--- src/rtl/dram_arbiter_if.sv ---
// dram_arbiter_if -- bundle of all non-clock signals of the DRAM arbiter.
//   Phase strobes : cbeg, post_cbeg, pre_cend, cend (one-hot per fclk)
//   CPU port      : cpu_req, cpu_rnw, cpu_addr, cpu_wrdata, cpu_wrbsel in;
//                   cpu_next, cpu_strobe, cpu_rddata out
//   Video port    : video_req, video_addr in; video_next, video_strobe,
//                   video_rddata out
//   DRAM side     : dram_req, dram_rnw, dram_addr, dram_wrdata, dram_bsel out;
//                   dram_rddata in
// Modport slave is the arbiter's view, master is the surrounding system's view.
interface dram_arbiter_if;
  logic        cbeg;
  logic        post_cbeg;
  logic        pre_cend;
  logic        cend;

  logic        cpu_req;
  logic        cpu_rnw;
  logic [20:0] cpu_addr;
  logic [7:0]  cpu_wrdata;
  logic        cpu_wrbsel;
  logic        cpu_next;
  logic        cpu_strobe;
  logic [15:0] cpu_rddata;

  logic        video_req;
  logic [20:0] video_addr;
  logic        video_next;
  logic        video_strobe;
  logic [15:0] video_rddata;

  logic        dram_req;
  logic        dram_rnw;
  logic [20:0] dram_addr;
  logic [15:0] dram_wrdata;
  logic [1:0]  dram_bsel;
  logic [15:0] dram_rddata;

  modport slave (
    input  cpu_req, cpu_rnw, cpu_addr, cpu_wrdata, cpu_wrbsel,
    input  video_req, video_addr,
    input  dram_rddata,
    output cbeg, post_cbeg, pre_cend, cend,
    output cpu_next, cpu_strobe, cpu_rddata,
    output video_next, video_strobe, video_rddata,
    output dram_req, dram_rnw, dram_addr, dram_wrdata, dram_bsel
  );

  modport master (
    output cpu_req, cpu_rnw, cpu_addr, cpu_wrdata, cpu_wrbsel,
    output video_req, video_addr,
    output dram_rddata,
    input  cbeg, post_cbeg, pre_cend, cend,
    input  cpu_next, cpu_strobe, cpu_rddata,
    input  video_next, video_strobe, video_rddata,
    input  dram_req, dram_rnw, dram_addr, dram_wrdata, dram_bsel
  );
endinterface

--- src/rtl/dram_arbiter.sv ---
// dram_arbiter -- shares one DRAM between a CPU and a video fetcher.
// Every DRAM cycle is four fclk long (cbeg, post_cbeg, pre_cend, cend). The
// owner of the next cycle is chosen during cend: video wins unless it has had
// three consecutive grants while the CPU was waiting, in which case the CPU
// gets the cycle. Read data is captured at the end of pre_cend and announced
// with a one-fclk strobe during cend.
// Ports:
//   fclk  : system clock, rising edge
//   rst_n : asynchronous active-low reset
//   bus   : dram_arbiter_if.slave (phase strobes, CPU, video and DRAM signals)
module dram_arbiter (
  input  logic               fclk,
  input  logic               rst_n,
  dram_arbiter_if.slave      bus
);

  typedef enum logic [1:0] {
    PH_CBEG = 2'd0,
    PH_POST = 2'd1,
    PH_PRE  = 2'd2,
    PH_CEND = 2'd3
  } phase_t;

  typedef enum logic [1:0] {
    OWN_IDLE  = 2'd0,
    OWN_CPU   = 2'd1,
    OWN_VIDEO = 2'd2
  } owner_t;

  phase_t      phase;
  phase_t      phase_nxt;

  owner_t      owner;
  logic [1:0]  vcnt;

  logic        req_q;
  logic        rnw_q;
  logic [20:0] addr_q;
  logic [15:0] wrdata_q;
  logic [1:0]  bsel_q;

  logic        cpu_stb_q;
  logic        video_stb_q;
  logic [15:0] cpu_buf;
  logic [15:0] video_buf;

  logic        at_cend;
  logic        forced_cpu;
  logic        video_win;
  logic        cpu_win;
  logic        read_owned;

  // ---------------------------------------------------------------------
  // Phase sequencer: state register
  // Reset parks the sequencer in cend so the first rising edge after
  // release enters cbeg.
  // ---------------------------------------------------------------------
  always_ff @(posedge fclk or negedge rst_n) begin
    if (!rst_n) begin
      phase <= PH_CEND;
    end else begin
      phase <= phase_nxt;
    end
  end

  // Phase sequencer: next state
  always_comb begin
    phase_nxt = PH_CBEG;
    case (phase)
      PH_CBEG: phase_nxt = PH_POST;
      PH_POST: phase_nxt = PH_PRE;
      PH_PRE:  phase_nxt = PH_CEND;
      PH_CEND: phase_nxt = PH_CBEG;
      default: phase_nxt = PH_CBEG;
    endcase
  end

  // Phase sequencer: one-hot phase strobes
  always_comb begin
    bus.cbeg      = 1'b0;
    bus.post_cbeg = 1'b0;
    bus.pre_cend  = 1'b0;
    bus.cend      = 1'b0;
    case (phase)
      PH_CBEG: bus.cbeg      = 1'b1;
      PH_POST: bus.post_cbeg = 1'b1;
      PH_PRE:  bus.pre_cend  = 1'b1;
      PH_CEND: bus.cend      = 1'b1;
      default: bus.cend      = 1'b1;
    endcase
  end

  // ---------------------------------------------------------------------
  // Arbitration decision (evaluated every fclk, acted upon only in cend)
  // ---------------------------------------------------------------------
  always_comb begin
    at_cend    = (phase == PH_CEND);
    forced_cpu = bus.cpu_req && (vcnt == 2'd3);
    video_win  = bus.video_req && !forced_cpu;
    cpu_win    = !video_win && bus.cpu_req;
    read_owned = req_q && rnw_q;
  end

  // The CPU may use the next cycle whenever video cannot claim it,
  // regardless of whether the CPU is currently asking.
  assign bus.cpu_next   = !bus.video_req || (vcnt == 2'd3);
  // Grant is combinational in cend; gated so it stays low while in reset.
  assign bus.video_next = rst_n && at_cend && video_win;

  // ---------------------------------------------------------------------
  // Cycle ownership and DRAM command registers, loaded at the end of cend
  // and held for the whole owned cycle.
  // ---------------------------------------------------------------------
  always_ff @(posedge fclk or negedge rst_n) begin
    if (!rst_n) begin
      owner    <= OWN_IDLE;
      vcnt     <= 2'd0;
      req_q    <= 1'b0;
      rnw_q    <= 1'b1;
      addr_q   <= 21'd0;
      wrdata_q <= 16'd0;
      bsel_q   <= 2'b11;
    end else if (at_cend) begin
      if (video_win) begin
        owner  <= OWN_VIDEO;
        req_q  <= 1'b1;
        rnw_q  <= 1'b1;
        addr_q <= bus.video_addr;
        bsel_q <= 2'b11;
        // Only grants made while the CPU waits count toward the fairness
        // limit; the counter saturates at 3 instead of wrapping.
        if (!bus.cpu_req) begin
          vcnt <= 2'd0;
        end else if (vcnt != 2'd3) begin
          vcnt <= vcnt + 2'd1;
        end
      end else if (cpu_win) begin
        owner  <= OWN_CPU;
        req_q  <= 1'b1;
        rnw_q  <= bus.cpu_rnw;
        addr_q <= bus.cpu_addr;
        vcnt   <= 2'd0;
        if (bus.cpu_rnw) begin
          bsel_q <= 2'b11;
        end else begin
          wrdata_q <= {bus.cpu_wrdata, bus.cpu_wrdata};
          bsel_q   <= bus.cpu_wrbsel ? 2'b01 : 2'b10;
        end
      end else begin
        // Idle cycle: address/data/byte-select keep their previous values.
        owner <= OWN_IDLE;
        req_q <= 1'b0;
        vcnt  <= 2'd0;
      end
    end
  end

  // ---------------------------------------------------------------------
  // Read-data capture at the end of pre_cend; the strobe register is
  // therefore high exactly during the following cend.
  // ---------------------------------------------------------------------
  always_ff @(posedge fclk or negedge rst_n) begin
    if (!rst_n) begin
      cpu_stb_q   <= 1'b0;
      video_stb_q <= 1'b0;
      cpu_buf     <= 16'd0;
      video_buf   <= 16'd0;
    end else begin
      cpu_stb_q   <= 1'b0;
      video_stb_q <= 1'b0;
      if ((phase == PH_PRE) && read_owned) begin
        if (owner == OWN_CPU) begin
          cpu_buf   <= bus.dram_rddata;
          cpu_stb_q <= 1'b1;
        end else if (owner == OWN_VIDEO) begin
          video_buf   <= bus.dram_rddata;
          video_stb_q <= 1'b1;
        end
      end
    end
  end

  assign bus.dram_req     = req_q;
  assign bus.dram_rnw     = rnw_q;
  assign bus.dram_addr    = addr_q;
  assign bus.dram_wrdata  = wrdata_q;
  assign bus.dram_bsel    = bsel_q;
  assign bus.cpu_strobe   = cpu_stb_q;
  assign bus.cpu_rddata   = cpu_buf;
  assign bus.video_strobe = video_stb_q;
  assign bus.video_rddata = video_buf;

endmodule
--- src/flat_wrapper.sv ---
// flat-port wrapper written by rule: the top's interface ports become plain ports
module dram_arbiter_flat 
  (fclk, rst_n, bus_cpu_req, bus_cpu_rnw, bus_cpu_addr, bus_cpu_wrdata, bus_cpu_wrbsel, bus_video_req, bus_video_addr, bus_dram_rddata, bus_cbeg, bus_post_cbeg, bus_pre_cend, bus_cend, bus_cpu_next, bus_cpu_strobe, bus_cpu_rddata, bus_video_next, bus_video_strobe, bus_video_rddata, bus_dram_req, bus_dram_rnw, bus_dram_addr, bus_dram_wrdata, bus_dram_bsel);
  dram_arbiter_if bus_i ();
  input  logic fclk;
  input  logic rst_n;
  input wire logic [$bits(bus_i.cpu_req)-1:0] bus_cpu_req;
  input wire logic [$bits(bus_i.cpu_rnw)-1:0] bus_cpu_rnw;
  input wire logic [$bits(bus_i.cpu_addr)-1:0] bus_cpu_addr;
  input wire logic [$bits(bus_i.cpu_wrdata)-1:0] bus_cpu_wrdata;
  input wire logic [$bits(bus_i.cpu_wrbsel)-1:0] bus_cpu_wrbsel;
  input wire logic [$bits(bus_i.video_req)-1:0] bus_video_req;
  input wire logic [$bits(bus_i.video_addr)-1:0] bus_video_addr;
  input wire logic [$bits(bus_i.dram_rddata)-1:0] bus_dram_rddata;
  output wire logic [$bits(bus_i.cbeg)-1:0] bus_cbeg;
  output wire logic [$bits(bus_i.post_cbeg)-1:0] bus_post_cbeg;
  output wire logic [$bits(bus_i.pre_cend)-1:0] bus_pre_cend;
  output wire logic [$bits(bus_i.cend)-1:0] bus_cend;
  output wire logic [$bits(bus_i.cpu_next)-1:0] bus_cpu_next;
  output wire logic [$bits(bus_i.cpu_strobe)-1:0] bus_cpu_strobe;
  output wire logic [$bits(bus_i.cpu_rddata)-1:0] bus_cpu_rddata;
  output wire logic [$bits(bus_i.video_next)-1:0] bus_video_next;
  output wire logic [$bits(bus_i.video_strobe)-1:0] bus_video_strobe;
  output wire logic [$bits(bus_i.video_rddata)-1:0] bus_video_rddata;
  output wire logic [$bits(bus_i.dram_req)-1:0] bus_dram_req;
  output wire logic [$bits(bus_i.dram_rnw)-1:0] bus_dram_rnw;
  output wire logic [$bits(bus_i.dram_addr)-1:0] bus_dram_addr;
  output wire logic [$bits(bus_i.dram_wrdata)-1:0] bus_dram_wrdata;
  output wire logic [$bits(bus_i.dram_bsel)-1:0] bus_dram_bsel;
  assign bus_i.cpu_req = bus_cpu_req;
  assign bus_i.cpu_rnw = bus_cpu_rnw;
  assign bus_i.cpu_addr = bus_cpu_addr;
  assign bus_i.cpu_wrdata = bus_cpu_wrdata;
  assign bus_i.cpu_wrbsel = bus_cpu_wrbsel;
  assign bus_i.video_req = bus_video_req;
  assign bus_i.video_addr = bus_video_addr;
  assign bus_i.dram_rddata = bus_dram_rddata;
  assign bus_cbeg = bus_i.cbeg;
  assign bus_post_cbeg = bus_i.post_cbeg;
  assign bus_pre_cend = bus_i.pre_cend;
  assign bus_cend = bus_i.cend;
  assign bus_cpu_next = bus_i.cpu_next;
  assign bus_cpu_strobe = bus_i.cpu_strobe;
  assign bus_cpu_rddata = bus_i.cpu_rddata;
  assign bus_video_next = bus_i.video_next;
  assign bus_video_strobe = bus_i.video_strobe;
  assign bus_video_rddata = bus_i.video_rddata;
  assign bus_dram_req = bus_i.dram_req;
  assign bus_dram_rnw = bus_i.dram_rnw;
  assign bus_dram_addr = bus_i.dram_addr;
  assign bus_dram_wrdata = bus_i.dram_wrdata;
  assign bus_dram_bsel = bus_i.dram_bsel;
  dram_arbiter u_core (.fclk(fclk), .rst_n(rst_n), .bus(bus_i));
endmodule
--- config.mk ---
export PLATFORM = ihp-sg13g2
export DESIGN_NAME = dram_arbiter_flat
export DESIGN_NICKNAME = d
export VERILOG_FILES = /design/src/rtl/dram_arbiter_if.sv /design/src/rtl/dram_arbiter.sv /design/src/flat_wrapper.sv
export SDC_FILE = /design/constraint.sdc
export NUM_CORES = 1
export LEC_CHECK = 0
export BUFFER_PORTS_ARGS = -buffer_cell sg13g2_buf_2
export CAP_MARGIN = 25
export CORE_MARGIN = 30
export CORE_UTILIZATION = 48
export DETAILED_ROUTE_END_ITERATION = 10
export PLACE_DENSITY_LB_ADDON = 0.2
export SYNTH_ARGS = -nofsm -noshare
export SYNTH_HDL_FRONTEND = slang
export SYNTH_SLANG_ARGS = --single-unit
--- constraint.sdc ---
create_clock -name fclk -period 1.38 [get_ports fclk]
set_input_delay 0.207 -clock fclk [delete_from_list [all_inputs] [get_ports fclk]]
set_output_delay 0.207 -clock fclk [all_outputs]
set_load 0.02 [all_outputs]
# --- Word level (Yosys, flattened, before mapping) ---
# Cells that the tools add are included.
totals:
  register_bits: 81
  wordCells: 67
op_classes:
  add_sub_neg: 1
  eq_ne: 8
  muxes: 25
  bitwise_logic: 3
  reduce_logical: 18
op_table:
  columns: ["cell", "n"]
  rows:
  - ["$mux 21", 2]
  - ["$mux 2", 8]
  - ["$mux 1", 14]
  - ["$eq 2x2->1 const B", 4]
  - ["$pmux 2 s4", 1]
  - ["$logic_and 1x1->1", 7]
  - ["$reduce_and 2->1", 3]
  - ["$eq 2x1->1 const B", 2]
  - ["$reduce_and 4->1", 1]
  - ["$logic_not 1->1", 3]
  - ["$ne 3x3->1 const B", 1]
  - ["$not 1->1", 3]
  - ["$reduce_and 3->1", 1]
  - ["$add 2x1->2 const B", 1]
  - ["$logic_not 2->1", 1]
  - ["$ne 2x2->1 const B", 1]
  - ["$reduce_bool 2->1", 1]
  - ["$logic_or 1x1->1", 1]

# --- Longest topological paths before layout ---
# Gate-level depths: netlist of run 1.
logic_depth:
  ltp_word: 8
  mapped_depth: 6
  ltp_nobuf: 4

# --- Worst setup path before layout of run 1 ---
# Ideal clock, no wire load.
synth_timing:
  path_kind: "reg2reg"
  startpoint: "reg u_core.phase[0]"
  endpoint: "reg u_core.cpu_buf[10], in the netlist u_core.bus.cpu_rddata[10]"
  setup_ps: 122
  arrival_ps: 1087
  slack_ps: 171
  path_stages_with_launch: 6
  cell_sequence: "dfrbpq_1 -> nor2b_2 -> nand3_1 -> nor3_2 -> buf_8 -> mux2_1"
synth_between:
  elab_chain_len: 3
synth_lines:
  columns: ["element", "line_no", "source"]
  rows:
  - ["start, declared", "dram_arbiter.sv:30", "phase_t phase;"]
  - ["start signal, assigned", "dram_arbiter.sv:62", "phase <= phase_nxt;"]
  - ["$eq 2x2->1", "dram_arbiter.sv:171", "if ((phase == PH_PRE) && read_owned) begin"]
  - ["$logic_and 1x1->1", "dram_arbiter.sv:171", null]
  - ["$reduce_and 2->1 (no line)", null, null]
  - ["end signal, assigned", "dram_arbiter.sv:173", "cpu_buf <= bus.dram_rddata;"]
  - ["end, declared", "dram_arbiter.sv:44", "logic [15:0] cpu_buf;"]
# No other way between the ends.
# A chain may end at the register's enable or synchronous reset.

# --- Worst setup path in the final report of run 1 ---
layout_timing:
  startpoint: "reg u_core.phase[0]"
  endpoint: "reg u_core.video_buf[11], in the netlist u_core.bus.video_rddata[11]"
layout_between:
  elab_chain_len: 3
layout_lines:
  columns: ["element", "line_no", "source"]
  rows:
  - ["$eq 2x2->1", "dram_arbiter.sv:171", null]
  - ["$logic_and 1x1->1", "dram_arbiter.sv:171", null]
  - ["$reduce_and 3->1 (no line)", null, null]
  - ["end signal, assigned", "dram_arbiter.sv:176", "video_buf <= bus.dram_rddata;"]
  - ["end, declared", "dram_arbiter.sv:45", "logic [15:0] video_buf;"]
# No other way between the ends.

==> results of run 1 <==
## cell type report
cell class | count | area, sq um
repair buffers | 186 | 1660
flip-flops and latches | 73 | 3580
clock inverters | 7 | 38.1
fillers | 561 | 3890
multi-input cells | 137 | 1650
clock buffers | 17 | 392
inverters | 30 | 165
## cell usage in the layout (no fill, tap or decap), drive strengths merged, types with 4 or more instances in the layout
cell type,count
dfrbpq,73
buf,203
nor2b,4
nand2,25
a22oi,21
mux2,42
and2,4
a21oi,22
inv,37
## state kept, by name (all words and copies together) (netlist names)
signal                   flops
u_core.bus.dram_addr        21
u_core.bus.cpu_rddata       16
u_core.bus.video_rddata     16
u_core.bus.dram_wrdata       8
u_core.bus.dram_bsel         2
u_core.owner                 2
u_core.phase                 2
u_core.vcnt                  2
u_core.bus.cpu_strobe        1
u_core.bus.dram_req          1
u_core.bus.dram_rnw          1
u_core.bus.video_strobe      1
## power groups by stage
stage	Sequential, W	Combinational [W]	Clock [W]
final	0.00329	0.000761	0.00144
after global placement	0.00331	0.000768	0
after global routing	0.00331	0.000826	0.00156
after floorplan	0.00345	0.000208	0
after detailed placement	0.00331	0.000779	0
after CTS	0.00329	0.000782	0.00147
## critical path, delay by kind of cell (launching register included)
kind / cells / cell delay (ns)
AND/OR/NAND/NOR: 3 / 0.60
multiplexers: 1 / 0.15
flip-flops: 1 / 0.23
buffers and inverters: 1 / 0.19
## Yosys cell counts
cell | count | share of area, %
dfrbpq_1 | 73 | 64
mux2_1 | 42 | 14
inv_1 | 29 | 2.8
nand2_1 | 25 | 3.3
a21oi_1 | 22 | 3.6
a22oi_1 | 21 | 4.1
buf_1 | 18 | 2.3
and2_1 | 4 | 0.65
buf_2 | 4 | 0.65
a21o_1 | 3 | 0.68
nand3_1 | 3 | 0.49
nor2_1 | 3 | 0.39
nor2b_1 | 3 | 0.49
o21ai_1 | 3 | 0.49
nand2b_1 | 2 | 0.33
and3_1 | 1 | 0.23
and4_1 | 1 | 0.26
buf_8 | 1 | 0.42
inv_2 | 1 | 0.13
nand3b_1 | 1 | 0.23
nor2b_2 | 1 | 0.23
nor3_2 | 1 | 0.29
or2_1 | 1 | 0.16
## per-layer routing
| layer | global-route usage [%] | up-vias |
|---|---|---|
| Metal1 | - | 1308 |
| Metal2 | 15.5 | 1091 |
| Metal3 | 11.1 | 20 |
| Metal4 | 0 | 2 |
| Metal5 | 0 | - |
## final timing paths
path,start,endpoint,slack (ns),cells past startpoint
max in group asynchronous,rst_n,u_core.bus.dram_bsel[0]$_DFFE_PN1P_,0.82,3
setup / recovery,u_core.phase[0]$_DFF_PN1_,u_core.bus.video_rddata[11]$_DFFE_PN0P_,0.09,5
min in group asynchronous,rst_n,u_core.bus.dram_addr[15]$_DFFE_PN0P_,0.12,1
hold / removal,bus_cpu_addr[3],u_core.bus.dram_addr[3]$_DFFE_PN0P_,0.05,3
setup reg to reg,u_core.phase[0]$_DFF_PN1_,u_core.bus.video_rddata[11]$_DFFE_PN0P_,0.09,5
hold reg to reg,u_core.bus.dram_addr[11]$_DFFE_PN0P_,u_core.bus.dram_addr[11]$_DFFE_PN0P_,0.29,2
## cells by family after synthesis
family | after synthesis | share of synthesized area, %
AOI/OAI and AO/OA | 49 | 8.84
buffers and inverters | 53 | 6.38
DFF | 73 | 64.1
muxes | 42 | 13.7
and+or+nand+nor | 46 | 7.00
## through the flow
| step | setup WS [ns] | area (sq um) | hold slack [ns] | instances | utilization [%] |
|---|---|---|---|---|---|
| 2_1_floorplan | 0.171 | 5580 | 0.258 | 263 | - |
| 3_3_place_gp | 0.193 | 7050 | 0.270 | 426 | 61.9 |
| 3_5_place_dp | 0.0892 | 7050 | 0.286 | 426 | 61.9 |
| 4_1_cts | 0.0481 | 7480 | 0.0372 | 450 | 65.7 |
| 5_1_grt | 0.00831 | 7490 | 0.0258 | 450 | 65.8 |
| 6_report | 0.0942 | 7490 | 0.0526 | 450 | 65.8 |
## repair_timing
| action | in CTS | in global routing |
|---|---|---|
| setup endpoints to repair | 1 | 3 |
| gates resized for setup | 1 | 3 |
| endpoints found under the hold margin | 0 | 0 |
==> reports/metrics.cfg, run 1 <==
[status]
status = complete, but fails checks
failed_checks = fanout limit

[clock_network]
cts_sinks = 73
cts_made_buffers = 17
cts_hold_buf = 0
clock_path_buffers = 2
cts_tree = done
insertion_delay_ns = 0.32
cts_setup_buffers = 0
path_clk_slew_ns = 0.03
cts_htree_levels = 4
cts_root_buf = buf_4

[synthesis]
synth_area_per_cell_sq_um = 21.2
postSynthCellCount = 263
ys_warn_count = 1
seq_area_frac_synth_pct = 64.1
synth_cell_types = 23
synth_seq_cells = 73
syn-cell-area_sq_um = 5580
syn_nets = 335

[run]
maxCapViolCount = 0

[pwr]
p_int_w = 0.00442
p_leak_nw = 298
switching_share_pct = 19.3
power.density_nw_per_um2 = 732
p_comb_share_pct = 13.9
p_sw_w = 0.00106
total_power_w = 0.00548
pwr-share-seq_pct = 59.9
peakVddDrop_uv = 4740
clkPwrFrac_pct = 26.2

[sta]
tns_ns = 0
rsz0062_at_grt = no
fmax_mhz = 778
tightest_slew_ns = 0.283
slew_violations = 0
hold_violations = 0
skew_ns = 0.00355
fin_crit_sh_pct = 93.2
fin_crit_ns = 1.29
relSlewSlack_pct = 88.7
drv_fanout = 1
setup-violations-final = 0

[worst_setup_path]
crit_arrival_ns = 1.49
cp_cell_sequence = nor2b_2, nand3_1, nand2b_1, buf_4, mux2_1
critPathLaunchType = register
slowest_delay_ns = 0.30
cp_max_fo = 8
crit_type = register to register
worst-endpoint-required_ns = 1.58
cp-end-kind = register
crit_slowest_cell = nand2b_1

[drt]
wl_metal4_microns = 84
drt-metal2-wl_microns = 7200
routed_wirelength_microns = 13700
wl_per_cell_microns = 30.5
vias = 2421
vias_per_cell = 5.38
antenna_left = 0
wl_metal3_microns = 6440
drtIter0Drc = 80
topRoutingLayerUsed = Metal5
firstDrtPassIters = 4
drc = 0

[die]
core_area_sq_um = 11400
dieWidth_microns = 168
start_util_pct = 49.0
tapCellCount = 0
num_io_pins = 153
die_h_microns = 168
fp.dieArea_sq_um = 28200
rows = 28

[global_route]
grt_pass1_wl_microns = 19800
grt_pass1_vias = 2660
grt_max_degree = 17
grt_usage_pct = 6.56
antenna_found_initial = 0
overflow = 0

[place]
gp_congestion = 0.584
dp_hpwl_microns = 11500
io_buffers = 152

[finish]
antenna_cells = 0
area_growth_pct = 34.2
fin_nets = 517
drive_above_1_share_pct = 40.9

[worst_hold_path]
hold_class = input pin to register

Note: power is estimated with default switching activity, not from simulation.
==> inputs of run 2 (changes only) <==
Settings changed: CELL_PAD_IN_SITES_DETAIL_PLACEMENT from default to 0, CELL_PAD_IN_SITES_GLOBAL_PLACEMENT from default to 2, CORE_UTILIZATION 48 to 31.
==> run 2 against run 1 <==
Net effect: the run still ends with fanout limit unresolved; largest cell class unchanged; routed wire length grew 10%; hold slack is essentially flat; highest routed layer is now Metal4; clock-buffer cell count is the same; non-clock buffer count is the same.
==> reports/metrics.cfg, run 2 (synthesis results as in run 1) <==
[worst_setup_path]
worst-endpoint-required_ns = 1.58  ; about the same
crit_arrival_ns = 1.44  ; -0.05 ns
crit_type = register to register
critPathLaunchType = register
cp-end-kind = register
cp_max_fo = 6  ; -2

[finish]
fin_nets = 517  ; unchanged
layout.cells.most_common = buf_2
drive_above_1_share_pct = 41.3  ; +0.44 points
stdcell_area_sq_um = 7520  ; +0.48%
antenna_cells = 0  ; unchanged
final_util_pct = 42.6  ; -23 points
final_cell_mix = buf_2 (161), dfrbpq_1 (73), mux2_1 (42), inv_1 (36), nand2_1 (25)
largest_register_ffs = 21  ; unchanged
area_growth_pct = 34.9
fillers = 1091  ; +94%

[drt]
vias = 2376  ; -1.9%
drc = 0  ; unchanged
vias_per_cell = 5.28  ; -1.9%
antenna_left = 0  ; unchanged
firstDrtPassIters = 4  ; unchanged
routed_wirelength_microns = 15200  ; +10%
drtIter0Drc = 51  ; -36%
wl_per_cell_microns = 33.7  ; +10%

[clock_network]
clock_path_buffers = 2  ; unchanged
cts_setup_buffers = 0  ; unchanged
cts_root_buf = buf_4
cts_sinks = 73  ; unchanged
cts_htree_levels = 4  ; unchanged
cts_tree = done
insertion_delay_ns = 0.32  ; about the same
cts_hold_buf = 0  ; unchanged
cts_made_buffers = 17  ; unchanged
path_clk_slew_ns = 0.03  ; about the same
ctsResizeCount = 0  ; -1

[global_route]
grt_pass1_wl_microns = 20600  ; +4.0%
overflow = 0  ; unchanged
antenna_found_initial = 0  ; unchanged
grt_pass1_vias = 2709  ; +1.8%
grt_usage_pct = 5.27  ; -1.3 points
grt_max_degree = 17  ; unchanged

[sta]
tns_ns = 0  ; unchanged
setup-violations-final = 0  ; unchanged
fmax_mhz = 811  ; +4.3%
relSlewSlack_pct = 87.2  ; -1.5 points
fin_crit_ns = 1.23  ; -0.0527 ns
skew_ns = 0.00221  ; -0.00134 ns
tightest_slew_ns = 0.320  ; +0.0372 ns
rsz0062_at_grt = no
fin_crit_sh_pct = 89.4  ; -3.8 points
drv_fanout = 1  ; unchanged
slew_violations = 0  ; unchanged
hold_violations = 0  ; unchanged

[die]
start_util_pct = 31.6  ; -17 points
num_io_pins = 153  ; unchanged
dieWidth_microns = 194  ; +16%
die_h_microns = 194  ; +16%
fp.dieArea_sq_um = 37700  ; +34%
tapCellCount = 0  ; unchanged
core_area_sq_um = 17700  ; +55%
rows = 35  ; +25%

[pwr]
peakVddDrop_uv = 6370  ; +34%
power.density_nw_per_um2 = 732  ; about the same
p_leak_nw = 680  ; +130%

[place]
gp_congestion = 0.572  ; -2.0%
dp_hpwl_microns = 12700  ; +9.7%
place_area_sq_um = 7090  ; +0.64%
io_buffers = 152  ; unchanged

[status]
status = complete, but fails checks
failed_checks = fanout limit

[worst_hold_path]
hold_class = input pin to register

[run]
maxCapViolCount = 0  ; unchanged

[run 2: cell count changes in the layout (fill, tap and decap cells not counted)]
cell / before / now
buf_1: 24 / 20
buf_2: 160 / 161
nor2_1: 2 / 3
buf_8: 17 / 19
and2_1: 3 / 4
buf_4: 2 / 3
nor2_2: 1 / 0
and2_2: 1 / 0
[run 2: critical path, cell delays in order, from the launching register on]
cell	delay [ns]
dfrbpq_1	0.21
nor2b_2	0.15
nand3_1	0.14
nand2b_1	0.25
buf_1	0.20
mux2_1	0.17
[run 2: report_power, final]
part | internal [W] | total (W) | switching, W
Combinational | 0.000354 | 0.000764 | 0.000410
Sequential | 0.00318 | 0.00329 | 0.000103
Clock | 0.000886 | 0.00146 | 0.000569
Total | 0.00442 | 0.00551 | 0.00108
[run 2: final cells by class]
type                    count  area [sq um]  area share, %
clock buffers              17           392           5.21
clock inverters             7          38.1          0.507
inverters                  30           165           2.19
multi-input cells         137          1650           21.9
flip-flops and latches     73          3580           47.5
repair buffers            186          1710           22.7
[run 2: metrics by stage]
stage               setup WS [ns]  hold WS, ns  std cells  total power (W)
global placement            0.177        0.270        426          0.00410
CTS                         0.118       0.0284        450          0.00560
detailed placement          0.132        0.280        426          0.00411
floorplan                   0.171        0.258        263          0.00366
global route               0.0340       0.0245        450          0.00572
finish                      0.147       0.0531        450          0.00551
[run 2: final timing paths]
| check | start | endpoint | depth (start not counted) | slack (ns) |
|---|---|---|---|---|
| min reg2reg | u_core.phase[0]$_DFF_PN1_ | u_core.phase[0]$_DFF_PN1_ | 1 | 0.29 |
| min in group asynchronous | rst_n | u_core.vcnt[0]$_DFFE_PN0P_ | 1 | 0.13 |
| min | bus_cpu_addr[10] | u_core.bus.dram_addr[10]$_DFFE_PN0P_ | 3 | 0.05 |
| max | u_core.phase[0]$_DFF_PN1_ | u_core.bus.video_rddata[9]$_DFFE_PN0P_ | 5 | 0.15 |
| max in group asynchronous | rst_n | u_core.bus.cpu_rddata[3]$_DFFE_PN0P_ | 3 | 0.80 |
| max reg2reg | u_core.phase[0]$_DFF_PN1_ | u_core.bus.video_rddata[9]$_DFFE_PN0P_ | 5 | 0.15 |
[run 2: metal layers]
metal | vias up | global-route usage, % | wire, microns
Metal1 | 1311 | - | -
Metal2 | 1061 | 11.4 | 7400
Metal3 | 4 | 9.83 | 7740
Metal4 | 0 | 0 | 15
Metal5 | - | 0 | 0
==> inputs of run 3 (changes only) <==
Settings changed: MAX_ROUTING_LAYER from default to Metal4.
==> run 3 against run 2 <==
Net effect: the flow still finishes with violations (fanout limit); via count did not move; clock power about the same; clock-buffer cell count unchanged; largest power group unchanged; sequential cell count stayed put; die area unchanged.
==> reports/metrics.cfg, run 3 (synthesis results as in run 1) <==
[sta]
rsz0062_at_grt = no
fin_crit_sh_pct = 89.8  ; +0.44 points
slew_violations = 0  ; unchanged
setup-violations-final = 0  ; unchanged
drv_fanout = 1  ; unchanged
fmax_mhz = 807  ; -0.49%
hold_violations = 0  ; unchanged
tightest_slew_ns = 0.319  ; -0.00137 ns
skew_ns = 0.00261  ; +0.000409 ns
tns_ns = 0  ; unchanged
fin_crit_ns = 1.24  ; +0.00606 ns
relSlewSlack_pct = 87.3  ; about the same

[die]
core_area_sq_um = 17700  ; unchanged
rows = 35  ; unchanged
fp.dieArea_sq_um = 37700  ; unchanged
die_h_microns = 194  ; unchanged
dieWidth_microns = 194  ; unchanged
num_io_pins = 153  ; unchanged
start_util_pct = 31.6  ; unchanged
tapCellCount = 0  ; unchanged

[finish]
fillers = 1091  ; unchanged
drive_above_1_share_pct = 41.3  ; unchanged
final_cell_mix = buf_2 (161), dfrbpq_1 (73), mux2_1 (42), inv_1 (36), nand2_1 (25)
antenna_cells = 0  ; unchanged
layout.cells.most_common = buf_2
largest_register_ffs = 21  ; unchanged
fin_nets = 517  ; unchanged
final_util_pct = 42.6  ; unchanged
area_growth_pct = 34.9  ; unchanged

[clock_network]
cts_sinks = 73  ; unchanged
cts_made_buffers = 17  ; unchanged
insertion_delay_ns = 0.33  ; about the same
cts_setup_buffers = 0  ; unchanged
cts_tree = done
cts_root_buf = buf_4
cts_htree_levels = 4  ; unchanged
clock_path_buffers = 2  ; unchanged
ctsResizeCount = 0  ; unchanged
path_clk_slew_ns = 0.03  ; about the same
cts_hold_buf = 0  ; unchanged

[drt]
wl_per_cell_microns = 33.7  ; about the same
antenna_left = 0  ; unchanged
firstDrtPassIters = 4  ; unchanged
routed_wirelength_microns = 15200  ; about the same
drtIter0Drc = 54  ; +5.9%
vias_per_cell = 5.28  ; unchanged
vias = 2376  ; unchanged
drc = 0  ; unchanged

[worst_setup_path]
cp_max_fo = 6  ; unchanged
cp-end-kind = register
crit_arrival_ns = 1.45  ; about the same
worst-endpoint-required_ns = 1.59  ; about the same
crit_type = register to register
critPathLaunchType = register

[place]
io_buffers = 152  ; unchanged
dp_hpwl_microns = 12700  ; unchanged
gp_congestion = 0.715  ; +25%

[status]
status = complete, but fails checks
failed_checks = fanout limit

[global_route]
grt_pass1_wl_microns = 20700  ; +0.35%
grt_max_degree = 17  ; unchanged
overflow = 0  ; unchanged
antenna_found_initial = 0  ; unchanged
grt_usage_pct = 7.33  ; +2.1 points
grt_pass1_vias = 2725  ; +0.59%

[worst_hold_path]
hold_class = input pin to register

[pwr]
peakVddDrop_uv = 6410  ; +0.47%
power.density_nw_per_um2 = 732  ; about the same
p_leak_nw = 680  ; unchanged

[run]
maxCapViolCount = 0  ; unchanged

[run 3: cell counts in the layout (fill, tap and decap cells not counted)]
Identical to the previous run, type by type.
[run 3: power by group]
group	switching [W]	internal, W
sequential	0.000104	0.00318
combinational	0.000410	0.000354
clock	0.000570	0.000886
[run 3: routing by layer]
layer / up-vias / GRT usage, % / wire length (microns)
Metal5: - / - / 0
Metal3: 4 / 9.72 / 7720
Metal2: 1064 / 11.6 / 7420
Metal4: 0 / 0 / 17
Metal1: 1308 / - / -
[run 3: worst paths after layout]
| path | startpoint | to | slack, ns | depth (start not counted) |
|---|---|---|---|---|
| max in group asynchronous | rst_n | u_core.bus.video_rddata[2]$_DFFE_PN0P_ | 0.80 | 3 |
| max reg2reg | u_core.phase[0]$_DFF_PN1_ | u_core.bus.video_rddata[9]$_DFFE_PN0P_ | 0.14 | 5 |
| max | u_core.phase[0]$_DFF_PN1_ | u_core.bus.video_rddata[9]$_DFFE_PN0P_ | 0.14 | 5 |
| min in group asynchronous | rst_n | u_core.bus.dram_rnw$_DFFE_PN1P_ | 0.13 | 1 |
| min | bus_cpu_addr[1] | u_core.bus.dram_addr[1]$_DFFE_PN0P_ | 0.05 | 3 |
| min reg2reg | u_core.phase[0]$_DFF_PN1_ | u_core.phase[0]$_DFF_PN1_ | 0.29 | 1 |
[run 3: per-stage QoR]
stage	worst slack, ns	cells	power (W)	hold slack, ns	area, sq um
after floorplan	0.171	263	0.00366	0.258	5580
after global placement	0.177	426	0.00410	0.270	7090
after detailed placement	0.132	426	0.00411	0.280	7090
after CTS	0.118	450	0.00560	0.0284	7520
after global routing	0.0501	450	0.00572	0.0243	7520
final	0.141	450	0.00551	0.0523	7520
[run 3: worst max-delay path, cell delays in order (launching register included)]
cell	delay (ns)
dfrbpq_1	0.22
nor2b_2	0.15
nand3_1	0.14
nand2b_1	0.25
buf_1	0.20
mux2_1	0.17
[run 3: final cells by class]
class | instances | area [sq um] | share of cell area [%]
Clock inverter | 7 | 38.1 | 0.507
Sequential cell | 73 | 3580 | 47.5
Timing Repair Buffer | 186 | 1710 | 22.7
Inverter | 30 | 165 | 2.19
Clock buffer | 17 | 392 | 5.21
Multi-Input combinational cell | 137 | 1650 | 21.9
